### config.mk
export PLATFORM = asap7
export DESIGN_NAME = mc14500b_sequencer_flat
export DESIGN_NICKNAME = d
export VERILOG_FILES = /design/src/rtl/mc14500b_sequencer_pkg.sv /design/src/rtl/mc14500b_sequencer_if.sv /design/src/rtl/mc14500b_sequencer_seq_return_stack.sv /design/src/rtl/mc14500b_sequencer.sv /design/src/flat_wrapper.sv
export SDC_FILE = /design/constraint.sdc
export NUM_CORES = 1
export LEC_CHECK = 0
export BUFFER_PORTS_ARGS = -buffer_cell BUFx2_ASAP7_75t_R
export CAP_MARGIN = 10
export CORE_MARGIN = 1
export CORE_UTILIZATION = 55
export CORNER = BC
export DETAILED_ROUTE_END_ITERATION = 7
export PLACE_DENSITY = 0.81
export SLEW_MARGIN = 20
export SYNTH_ARGS = -nofsm -noshare
export SYNTH_HDL_FRONTEND = slang
export SYNTH_SLANG_ARGS = --single-unit
### constraint.sdc
# times in ps, capacitances in fF
create_clock -name clk -period 285 [get_ports clk]
set_input_delay 42.75 -clock clk [delete_from_list [all_inputs] [get_ports clk]]
set_output_delay 42.75 -clock clk [all_outputs]
set_load 5 [all_outputs]
### src/rtl/mc14500b_sequencer_pkg.sv
// Purpose: shared opcode/state types and helpers for the MC14500B program sequencer.
// Latency: n/a (types and pure functions only).
// Backpressure: n/a.
//
// Contents: opcode_t covers all 16 MC14500B codes; seq_state_t is the
// sequencer FSM; is_ctrl_op() flags opcodes that change control flow.
package mc14500b_sequencer_pkg;

  localparam int OPC_W = 4;

  typedef enum logic [OPC_W-1:0] {
    OP_NOPO = 4'h0,
    OP_LD   = 4'h1,
    OP_LDC  = 4'h2,
    OP_AND  = 4'h3,
    OP_ANDC = 4'h4,
    OP_OR   = 4'h5,
    OP_ORC  = 4'h6,
    OP_XNOR = 4'h7,
    OP_STO  = 4'h8,
    OP_STOC = 4'h9,
    OP_IEN  = 4'hA,
    OP_OEN  = 4'hB,
    OP_JMP  = 4'hC,
    OP_RTN  = 4'hD,
    OP_SKZ  = 4'hE,
    OP_NOPF = 4'hF
  } opcode_t;

  typedef enum logic [1:0] {
    IDLE  = 2'd0,
    FETCH = 2'd1,
    EXEC  = 2'd2,
    HALT  = 2'd3
  } seq_state_t;

  // SKZ is deliberately absent: the core handles it by raising proc_skip on
  // the following instruction, so the sequencer treats it as a plain opcode.
  function automatic logic is_ctrl_op(input opcode_t op);
    return (op == OP_JMP) || (op == OP_RTN) || (op == OP_NOPF);
  endfunction

endpackage

### src/rtl/mc14500b_sequencer_if.sv
// Purpose: ROM fetch bus plus core instruction bus of the MC14500B sequencer.
// Latency: prog_data is expected one cycle after prog_addr (synchronous ROM).
// Backpressure: none; the core can only suppress via proc_skip.
//
// master (sequencer): drives prog_addr, instr, instr_addr, instr_valid;
//                     receives prog_data (ROM) and proc_skip (core).
// slave  (ROM/core) : the mirror image.
interface mc14500b_sequencer_if #(
  parameter int ADDR_W = 8
);
  logic [ADDR_W-1:0] prog_addr;
  logic [ADDR_W+3:0] prog_data;
  logic [3:0]        instr;
  logic [ADDR_W-1:0] instr_addr;
  logic              instr_valid;
  logic              proc_skip;

  modport master (
    output prog_addr, instr, instr_addr, instr_valid,
    input  prog_data, proc_skip
  );

  modport slave (
    input  prog_addr, instr, instr_addr, instr_valid,
    output prog_data, proc_skip
  );
endinterface

### src/rtl/mc14500b_sequencer_seq_return_stack.sv
// Purpose: return-address LIFO for JMP (call) / RTN (return).
// Latency: push/pop take effect at the next clock; top_data is combinational.
// Backpressure: push when full and pop when empty are silently ignored.
//
// Ports: clk, rst (async active-low, clears sp only), push/push_data,
//        pop, top_data (entry at sp-1), full (sp==DEPTH), empty (sp==0).
module seq_return_stack #(
  parameter int DEPTH  = 4,
  parameter int DATA_W = 8
) (
  input  logic              clk,
  input  logic              rst,
  input  logic              push,
  input  logic [DATA_W-1:0] push_data,
  input  logic              pop,
  output logic [DATA_W-1:0] top_data,
  output logic              full,
  output logic              empty
);

  localparam int IDX_W = $clog2(DEPTH);
  localparam int SP_W  = IDX_W + 1;

  logic [SP_W-1:0]   sp_q, sp_d, sp_m1;
  logic [DATA_W-1:0] mem_q [DEPTH];
  logic [DATA_W-1:0] mem_d [DEPTH];

  assign full     = (sp_q == SP_W'(DEPTH));
  assign empty    = (sp_q == '0);
  assign sp_m1    = sp_q - SP_W'(1);
  assign top_data = mem_q[sp_m1[IDX_W-1:0]];

  always_comb begin
    sp_d  = sp_q;
    mem_d = mem_q;
    if (push && !full) begin
      mem_d[sp_q[IDX_W-1:0]] = push_data;
      sp_d                   = sp_q + SP_W'(1);
    end else if (pop && !empty) begin
      sp_d = sp_m1;
    end
  end

  always_ff @(posedge clk or negedge rst) begin
    if (!rst) begin
      sp_q <= '0;
    end else begin
      sp_q <= sp_d;
    end
  end

  // Contents are not reset: with sp back at 0 stale entries are unreachable.
  always_ff @(posedge clk) begin
    mem_q <= mem_d;
  end

endmodule

### src/rtl/mc14500b_sequencer.sv
// Purpose: program sequencer (PC, call/return stack, halt) for the MC14500B core.
// Latency: 2 cycles per instruction (FETCH drives prog_addr, EXEC presents instr).
// Backpressure: none; proc_skip only turns the current instruction into pc+1.
//
// Ports: clk, rst (async active-low), start (pulse: IDLE->run, HALT->resume),
//        bus (master side of mc14500b_sequencer_if: ROM + core buses),
//        pc, halted, busy, stack_ovf / stack_unf (sticky, cleared on IDLE start).
module mc14500b_sequencer
  import mc14500b_sequencer_pkg::*;
#(
  parameter int ADDR_W      = 8,
  parameter int STACK_DEPTH = 4
) (
  input  logic                 clk,
  input  logic                 rst,
  input  logic                 start,
  mc14500b_sequencer_if.master bus,
  output logic [ADDR_W-1:0]    pc,
  output logic                 halted,
  output logic                 busy,
  output logic                 stack_ovf,
  output logic                 stack_unf
);

  seq_state_t        state_q, state_d;
  logic [ADDR_W-1:0] pc_q, pc_d;
  logic [ADDR_W-1:0] instr_addr_q, instr_addr_d;
  logic              ovf_q, ovf_d;
  logic              unf_q, unf_d;

  opcode_t           op;
  logic [ADDR_W-1:0] field;
  logic [ADDR_W-1:0] pc_inc;
  logic              in_exec;

  logic              stk_push, stk_pop;
  logic              stk_full, stk_empty;
  logic [ADDR_W-1:0] stk_top;

  assign op      = opcode_t'(bus.prog_data[ADDR_W +: OPC_W]);
  assign field   = bus.prog_data[ADDR_W-1:0];
  assign pc_inc  = pc_q + ADDR_W'(1);  // wraps modulo 2^ADDR_W
  assign in_exec = (state_q == EXEC);

  seq_return_stack #(
    .DEPTH  (STACK_DEPTH),
    .DATA_W (ADDR_W)
  ) u_stack (
    .clk       (clk),
    .rst       (rst),
    .push      (stk_push),
    .push_data (pc_inc),
    .pop       (stk_pop),
    .top_data  (stk_top),
    .full      (stk_full),
    .empty     (stk_empty)
  );

  always_comb begin
    state_d      = state_q;
    pc_d         = pc_q;
    instr_addr_d = instr_addr_q;
    ovf_d        = ovf_q;
    unf_d        = unf_q;
    stk_push     = 1'b0;
    stk_pop      = 1'b0;

    case (state_q)
      IDLE: begin
        if (start) begin
          state_d = FETCH;
          ovf_d   = 1'b0;
          unf_d   = 1'b0;
        end
      end

      FETCH: state_d = EXEC;

      EXEC: begin
        instr_addr_d = field;
        state_d      = FETCH;
        pc_d         = pc_inc;
        // A skipped instruction is a pure pc+1, whatever its opcode.
        if (!bus.proc_skip && is_ctrl_op(op)) begin
          case (op)
            OP_JMP: begin
              // The jump always happens; only the push is dropped when full.
              pc_d = field;
              if (stk_full) begin
                ovf_d = 1'b1;
              end else begin
                stk_push = 1'b1;
              end
            end
            OP_RTN: begin
              if (stk_empty) begin
                unf_d = 1'b1;
              end else begin
                stk_pop = 1'b1;
                pc_d    = stk_top;
              end
            end
            OP_NOPF: state_d = HALT;
            default: ;
          endcase
        end
      end

      HALT: begin
        // Resume keeps the sticky flags; only a fresh start from IDLE clears them.
        if (start) begin
          state_d = FETCH;
        end
      end

      default: state_d = IDLE;
    endcase
  end

  always_ff @(posedge clk or negedge rst) begin
    if (!rst) begin
      state_q      <= IDLE;
      pc_q         <= '0;
      instr_addr_q <= '0;
      ovf_q        <= 1'b0;
      unf_q        <= 1'b0;
    end else begin
      state_q      <= state_d;
      pc_q         <= pc_d;
      instr_addr_q <= instr_addr_d;
      ovf_q        <= ovf_d;
      unf_q        <= unf_d;
    end
  end

  // prog_addr follows pc; the ROM is only consumed on the EXEC after FETCH.
  assign bus.prog_addr   = pc_q;
  assign bus.instr       = in_exec ? op : OP_NOPO;
  assign bus.instr_addr  = in_exec ? field : instr_addr_q;
  assign bus.instr_valid = in_exec;

  assign pc        = pc_q;
  assign halted    = (state_q == HALT);
  assign busy      = (state_q == FETCH) || in_exec;
  assign stack_ovf = ovf_q;
  assign stack_unf = unf_q;

endmodule

### src/flat_wrapper.sv
// flat-port wrapper written by rule: the top's interface ports become plain ports
module mc14500b_sequencer_flat import mc14500b_sequencer_pkg::*;
#(
  parameter int ADDR_W      = 8,
  parameter int STACK_DEPTH = 4
)
  (clk, rst, start, pc, halted, busy, stack_ovf, stack_unf, bus_prog_addr, bus_instr, bus_instr_addr, bus_instr_valid, bus_prog_data, bus_proc_skip);
  mc14500b_sequencer_if #(.ADDR_W(ADDR_W)) bus_i ();
  input  logic clk;
  input  logic rst;
  input  logic start;
  output logic [ADDR_W-1:0] pc;
  output logic halted;
  output logic busy;
  output logic stack_ovf;
  output logic stack_unf;
  output wire logic [$bits(bus_i.prog_addr)-1:0] bus_prog_addr;
  output wire logic [$bits(bus_i.instr)-1:0] bus_instr;
  output wire logic [$bits(bus_i.instr_addr)-1:0] bus_instr_addr;
  output wire logic [$bits(bus_i.instr_valid)-1:0] bus_instr_valid;
  input wire logic [$bits(bus_i.prog_data)-1:0] bus_prog_data;
  input wire logic [$bits(bus_i.proc_skip)-1:0] bus_proc_skip;
  assign bus_prog_addr = bus_i.prog_addr;
  assign bus_instr = bus_i.instr;
  assign bus_instr_addr = bus_i.instr_addr;
  assign bus_instr_valid = bus_i.instr_valid;
  assign bus_i.prog_data = bus_prog_data;
  assign bus_i.proc_skip = bus_proc_skip;
  mc14500b_sequencer #(.ADDR_W(ADDR_W), .STACK_DEPTH(STACK_DEPTH)) u_core (.clk(clk), .rst(rst), .start(start), .bus(bus_i), .pc(pc), .halted(halted), .busy(busy), .stack_ovf(stack_ovf), .stack_unf(stack_unf));
endmodule
# == After elaboration in Yosys (flattened, before gate mapping) ==
# Cells that the tools add are included.
# totals
register_bits,55
# classes
n_addsub,3
magnitude_cmp,3
eq_ne,14
mux,34
bitwise,2
reduce_logical,17
# op_table
cell,n
two-way mux 8 bit,6
bitwise mux 32 bit,1
binary-select mux 8 bit (select 2 bit),1
demux 8 bit (select 2 bit),1
case mux 8 bit (2 select lines),1
two-way mux 1 bit,15
"equality test 4 bit, second input constant",3
"!= test 2 bit, second input constant",6
AND reduction 5 bit,2
"adder 8 x 1 -> 8 bit, second input constant",1
"greater-or-equal comparator 3 bit, second input constant",2
two-way mux 2 bit,3
two-way mux 3 bit,2
inverter 2 -> 3 bit,2
case mux 2 bit (3 select lines),1
"equality test 2 bit, second input constant",2
logical AND 1 bit,4
two-way mux 4 bit,1
case mux 1 bit (2 select lines),2
nonzero test 2 bit,2
"adder 3 x 1 -> 3 bit, second input constant",1
"equality test 3 bit, second input constant",1
zero test 1 bit,3
zero test 3 bit,1
7 further kinds,9

# == Longest topological paths before layout ==
# Gate-level depths: netlist of the first run.
# depth
word_depth,9
depth_mapped,8
ltp_nobuf,6

# == Modules after synthesis ==
# From an unflattened synthesis of the first run, not the netlist that was laid out.
# hier_totals
cells_unflattened,354
hier_area_um2,45.417
# modules_own_cells
mod,instances,cells_per_inst,area_each_um2,seq_area_each_um2
seq_return_stack,1,205,25.632,10.468
mc14500b_sequencer,1,149,19.785,7.582

# == Worst setup path after synthesis of the first run ==
# No wires, ideal clock.
# synth_timing
kind,register -> output
from,register u_core.state_q[1]
to,output port bus_instr_addr[2]
arrival_ps,197.1
t_required_ps,242.2
path_slack_ps,45.2
path_stages_with_launch,8
path_buffers,2
cell_sequence,DFFASRHQNx1 -> INVx2 -> NAND2x1 -> BUFx2 -> INVx1 -> BUFx2 -> NOR2x1 -> AO21x1
# synth_via
elab_chain_cells,2
# synth_lines
item,line_no,rtl
start: declaration,mc14500b_sequencer.sv:25,"seq_state_t state_q, state_d;"
start signal: assignment,mc14500b_sequencer.sv:128,state_q <= state_d;
equality test 2 bit,mc14500b_sequencer.sv:43,assign in_exec = (state_q == EXEC);
named net bus_instr_valid,flat_wrapper.sv:20,output wire logic [$bits(bus_i.instr_valid)-1:0] bus_instr_valid;
two-way mux 8 bit,-,
end: declaration,flat_wrapper.sv:19,output wire logic [$bits(bus_i.instr_addr)-1:0] bus_instr_addr;
# The timed path passes the listed nets, and every way through them passes these cells.

# == Worst setup path after layout of the first run ==
# layout_timing
from,register u_core.state_q[1]
to,output port bus_instr_addr[1]
# layout_via
elab_chain_cells,2
# layout_lines
item,line_no
equality test 2 bit,mc14500b_sequencer.sv:43
two-way mux 8 bit,-
# No other way between the ends.

==> metrics.cfg, run 1 <==
[outcome]
status = complete, no violations

[grt]
grt_max_degree = 28
grt_pass1_vias = 2929
grt_util_all_layers_pct = 9.07
grt_pass1_wl_um = 1420
overflow = 0

[routing]
postRouteAntennaNets = 0
finalWirelength_um = 889
detail_route.drc_violations = 0
wl_per_cell_um = 1.97
via_count = 3173
vias_per_cell = 7.04
dr.pass1.iters = 4
drt_iter0_drc = 110

[setup_path]
path_cells = INVx2, NAND2x1, BUFx3, NAND2x1, OA21x2, BUFx2
cp_common_cell = NAND2x1
end_kind = output port
slowest_delay_ps = 55
slowest_stage = DFFASRHQNx1
startpoint_type = flip-flop
critPathArrivalTime_ps = 228
path_class = reg2out
crit_fanout = 25
required_ps = 242

[timing]
setup_tns_ps = 0
period_share_pct = 95.1
min_period_ps = 271
relSlewSlack_pct = 76.2
fmax_mhz = 3690
hold_viol_final = 0
skew_ps = 5.34
hold_ws_ps = 2.20
drv_slew = 0
rsz0062_at_grt = false
setup_violations = 0
tightest_slew_ps = 76.2

[die]
coreArea_um2 = 77.0
die_height_um = 11.0
placementRows = 32
dieWidth_um = 11.0
io_pins = 49
initial_core_util_pct = 57.6
dieArea_um2 = 120

[worst_hold_path]
min_path_type = in2async

[cells_and_area]
antenna_cells = 0
design_area_um2 = 50.3
utilization_pct = 65.3
drive_gt1_share_pct = 40.3
areaGrowthSynthToFinish_pct = 13.5
final_nets = 402
fillCellCount = 385

[synth]
netlist_area_um2 = 44.3
synth_xor_area_share_pct = 2.90
ys_seq_area_share_pct = 40.7
synth_adder_area_share_pct = 0
synth_top_area_share_pct = 21.1
synth-compound-area-share_pct = 23.8
netlist_instances = 329
synth_comb_area_leader = compound AO/OA/AOI/OAI gates
yosys_warnings = 1
synth_cell_types = 39
avgSynthCellArea_um2 = 0.135
synth_top_area_cell = DFFHQNx1
synth-simple-area-share_pct = 23.5
synth-seq-cells = 55
synth_area_leaders = DFFHQNx1, DFFASRHQNx1, NAND2x1, OA21x2, OA211x2

[clocking]
clock_sinks = 55
clk_latency_ps = 45
path_clk_slew_ps = 38
cts_buffer_depth = 2
numCtsBuffers = 5
cts-root-buf = BUFx2
holdBufCountCts = 0
tritoncts = done
htree_num_levels = 2

[placement]
dpl_cell_area_um2 = 48.7
gp_congestion = 0.582
port_buffers = 48
place_hpwl_um = 660

[pwr]
power_leakage_uw = 0.0297
ir_drop_mv = 7.84
powerDensity_nw_per_um2 = 33100

[flow_run]
max_cap_viol_count = 0

==> cell usage in the layout (no fill, tap or decap), types with 7 or more instances in the layout <==
cell type,synthesis,routed
AND3x1,9,9
OA211x2,14,14
BUFx3,4,8
OR3x1,7,7
DFFHQNx1,32,32
DFFASRHQNx1,23,23
AO221x1,7,7
INVx1,28,27
BUFx2,19,53
NAND2x1,53,53
AO21x1,16,16
TIEHIx1,1,23
OA21x2,43,43
OAI21x1,7,7
==> critical path: cells and delay by family (launching register included) <==
kind	cells	cell delay [ps]
simple gates	2	31
flops	1	55
compound gates	1	18
buf+inv	3	68
==> flip-flops by register name (all words and copies together) (netlist names) <==
name,count
u_core.instr_addr_q,8
u_core.u_stack.mem_q,32
u_core.u_stack.sp_q,3
u_core.stack_ovf,1
u_core.bus.prog_addr,8
u_core.stack_unf,1
u_core.state_q,2
==> cell families after synthesis <==
family / count (synthesis)
AOI/OAI and AO/OA: 96
xor gates and xnor gates: 8
buffers and inverters: 58
DFF: 55
other: 1
and+or+nand+nor: 111
==> stage by stage <==
step | setup slack [ps] | instances | total power, uW
2_1_floorplan | 45.2 | 351 | 1280
3_3_place_gp | 52.8 | 442 | 1420
4_1_cts | 8.65 | 450 | 1660
3_5_place_dp | 49.5 | 442 | 1430
5_1_grt | 8.76 | 451 | 1710
6_report | 13.9 | 451 | 1670
==> what timing repair did <==
action,4_1_cts,5_1_grt
gates resized for setup,1,0
endpoints found under the setup margin,3,5
setup buffers,0,1
==> final timing paths <==
path                            slack [ps]  cells after the start                    from                  endpoint
max in group asynchronous              263                      1                     rst    u_core.u_stack.sp_q[0]
worst min register to register          40                      1        u_core.stack_ovf          u_core.stack_ovf
worst min-delay path                     2                      1                     rst   u_core.bus.prog_addr[4]
worst max register to register          43                      5  u_core.u_stack.sp_q[0]  u_core.u_stack.mem_q[19]
min in group clk                         3                      2                   start         u_core.state_q[1]
worst max-delay path                    14                      6       u_core.state_q[1]         bus_instr_addr[1]
==> routing by layer <==
| layer | global-route usage (%) | vias to the layer above | wire length, um |
|---|---|---|---|
| M1 | - | 1218 | - |
| M2 | 20.6 | 1705 | 328 |
| M3 | 18.7 | 215 | 438 |
| M4 | 2.54 | 35 | 97 |
| M5 | 2.06 | 0 | 24 |
| M6 | 0 | 0 | 0 |
| M7 | 0 | - | 0 |
==> power breakdown <==
group / leakage (uW) / switching (uW) / internal (uW) / total, uW
Sequential: 0.00688 / 90.9 / 438 / 529
Clock: 0.00136 / 99.1 / 142 / 241
Combinational: 0.0214 / 492 / 403 / 895
==> cells in the mapped netlist <==
| cell | instances |
|---|---|
| NAND2x1 | 53 |
| OA21x2 | 43 |
| DFFHQNx1 | 32 |
| INVx1 | 28 |
| DFFASRHQNx1 | 23 |
| BUFx2 | 19 |
| AO21x1 | 16 |
| OA211x2 | 14 |
| AND3x1 | 9 |
| AO221x1 | 7 |
| OAI21x1 | 7 |
| OR3x1 | 7 |
| AND2x2 | 6 |
| NOR2x1 | 6 |
| OR2x2 | 6 |
| XNOR2x2 | 6 |
| AND4x1 | 5 |
| OR5x1 | 5 |
| BUFx3 | 4 |
| BUFx6f | 4 |
| AND4x2 | 3 |
| OA22x2 | 3 |
| AND5x1 | 2 |
| AO32x1 | 2 |
| NAND3x1 | 2 |
| OR4x1 | 2 |
| OR4x2 | 2 |
| XOR2x2 | 2 |
| AOI211x1 | 1 |
| AOI21x1 | 1 |
| AOI22x1 | 1 |
| BUFx12f | 1 |
| BUFx4f | 1 |
| INVx2 | 1 |
| NAND2x2 | 1 |
| OA222x2 | 1 |
| OR2x4 | 1 |
| OR3x2 | 1 |
| TIEHIx1 | 1 |
==> cell type report <==
class / count / area [um^2] / share of cell area, %
clock buffers: 8 / 1.47 / 2.93
tie cells: 23 / 1.01 / 2.00
well taps: 64 / 1.87 / 3.71
repair buffers: 57 / 4.34 / 8.64
inverters: 29 / 1.30 / 2.58
flip-flops and latches: 55 / 18.1 / 35.9
multi-input cells: 215 / 22.2 / 44.2
Power figures use the tool's default switching activity.
==> run 2: changes to the inputs <==
- PLACE_DENSITY: 0.81 -> 0.75
==> run 2 against run 1 <==
Against the previous run:
- critical path depth unchanged
- critical path type unchanged
- utilization down 1.1 points
- wire length down 3.9%
- sequential cell count unchanged
- maximum frequency down 0.51%
- setup slack worse by 1.4 ps
- cell area down 1.6%
==> metrics.cfg, run 2 (synthesis gave the netlist of run 1 again) <==
[cells_and_area]
top_register = u_core.u_stack.mem_q
final_common_cell = BUFx2
final_nets = 402
fillCellCount = 440
register_area_um2 = 18.1
largest_register_ffs = 32
final_cell_mix = BUFx2, NAND2x1, OA21x2
multi_input_area_um2 = 22.2
final_cells = 451
areaGrowthSynthToFinish_pct = 11.6
antenna_cells = 0
drive_gt1_share_pct = 40.3

[clocking]
clock_sinks = 55
tritoncts = done
path_clk_slew_ps = 35
numCtsBuffers = 5
cts_buffer_depth = 2
cts-root-buf = BUFx2
clk_latency_ps = 43
htree_num_levels = 2

[routing]
via_count = 3201
finalWirelength_um = 854
drt_iter0_drc = 121
vias_per_cell = 7.10
postRouteAntennaNets = 0
dr.pass1.iters = 3
wl_per_cell_um = 1.89
detail_route.drc_violations = 0

[placement]
port_buffers = 48
gp_congestion = 0.571
dp_slack_ps = 41.0
place_hpwl_um = 632
dp.cells = 442

[timing]
skew_ps = 4.92
setup_violations = 0
setup_tns_ps = 0
hold_viol_final = 0
relSlewSlack_pct = 67.5
timing.final.ws_setup_ps = 12.5
drv_slew = 0
rsz0062_at_grt = false
fmax_mhz = 3670
period_share_pct = 95.6
min_period_ps = 273
tightest_slew_ps = 104

[pwr]
powerDensity_nw_per_um2 = 31500
ir_drop_mv = 8.32
power_leakage_uw = 0.0286
combPwrFrac_pct = 57.8
pwr-share-seq_pct = 33.7
p_clk_share_pct = 8.6
sw_frac_of_total_pct = 43.1
p_int_uw = 887
netSwitchingPower_uw = 671

[die]
coreArea_um2 = 77.0
placementRows = 32
initial_core_util_pct = 57.6
die_height_um = 11.0
dieWidth_um = 11.0
io_pins = 49
dieArea_um2 = 120

[grt]
grt_pass1_vias = 2792
grt_util_all_layers_pct = 8.58
overflow = 0
grt_pass1_wl_um = 1340
grt_max_degree = 27

[setup_path]
crit_fanout = 17
path_class = reg2out
end_kind = output port
startpoint_type = flip-flop
required_ps = 242
critPathArrivalTime_ps = 230

[outcome]
status = complete, no violations

[worst_hold_path]
min_path_type = in2async

[flow_run]
max_cap_viol_count = 0

==> run 2: what timing repair did <==
item,CTS,global route
hold endpoints to repair,0,0
resized for setup,1,1
setup buffers,0,1
setup endpoints to repair,3,3
hold buffers,0,0
==> run 2: power by group through the flow <==
stage	registers (uW)	logic, uW	clock network (uW)
detailed placement	536	894	0
global route	530	935	142
floorplan	520	760	0
global placement	534	891	0
CTS	525	898	134
finish	524	900	134
==> run 2: worst max-delay path, stage by stage, from the launching register on <==
cell and delay, ps:
DFFASRHQNx1 60, INVx2 19, NAND2x1 31, INVx3 23, NOR2x1 12, AO21x1 15
BUFx2 20
==> run 2: worst paths after layout <==
check | start | to | slack (ps) | cells past startpoint
worst max-delay path | u_core.state_q[1] | bus_instr_addr[5] | 12 | 6
worst min-delay path | rst | u_core.instr_addr_q[4] | 2 | 1
worst max register to register | u_core.u_stack.sp_q[0] | u_core.u_stack.mem_q[10] | 44 | 4
worst min register to register | u_core.stack_ovf | u_core.stack_ovf | 40 | 1
max in group asynchronous | rst | u_core.stack_unf | 258 | 1
min in group clk | start | u_core.state_q[1] | 5 | 2
==> run 2: final cells by class <==
| cell class | instances | share of cell area (%) |
|---|---|---|
| clock buffers | 7 | 1.12 |
| flip-flops and latches | 55 | 36.5 |
| repair buffers | 57 | 8.79 |
| tie cells | 23 | 2.03 |
| multi-input cells | 215 | 45.0 |
| clock inverters | 1 | 0.177 |
| inverters | 29 | 2.65 |
| well taps | 64 | 3.77 |
==> run 2: through the flow <==
step,hold slack [ps],power (uW),area (um^2),util [%]
final,2.14,1560,49.5,64.2
after global routing,0.0705,1610,49.5,64.2
after CTS,3.00,1560,49.4,64.1
after global placement,38.5,1430,48.7,63.3
after detailed placement,38.7,1430,48.7,63.3
after floorplan,25.8,1280,45.3,-
==> run 2: layer usage <==
layer	GRT usage [%]	part of all wire [%]	wire (um)	vias to the layer above
M7	0	0	0	-
M6	0	0	0	0
M5	2.43	3.3	28	0
M4	2.31	10	87	38
M3	17.5	49	421	215
M2	19.5	37	316	1730
M1	-	-	-	1218
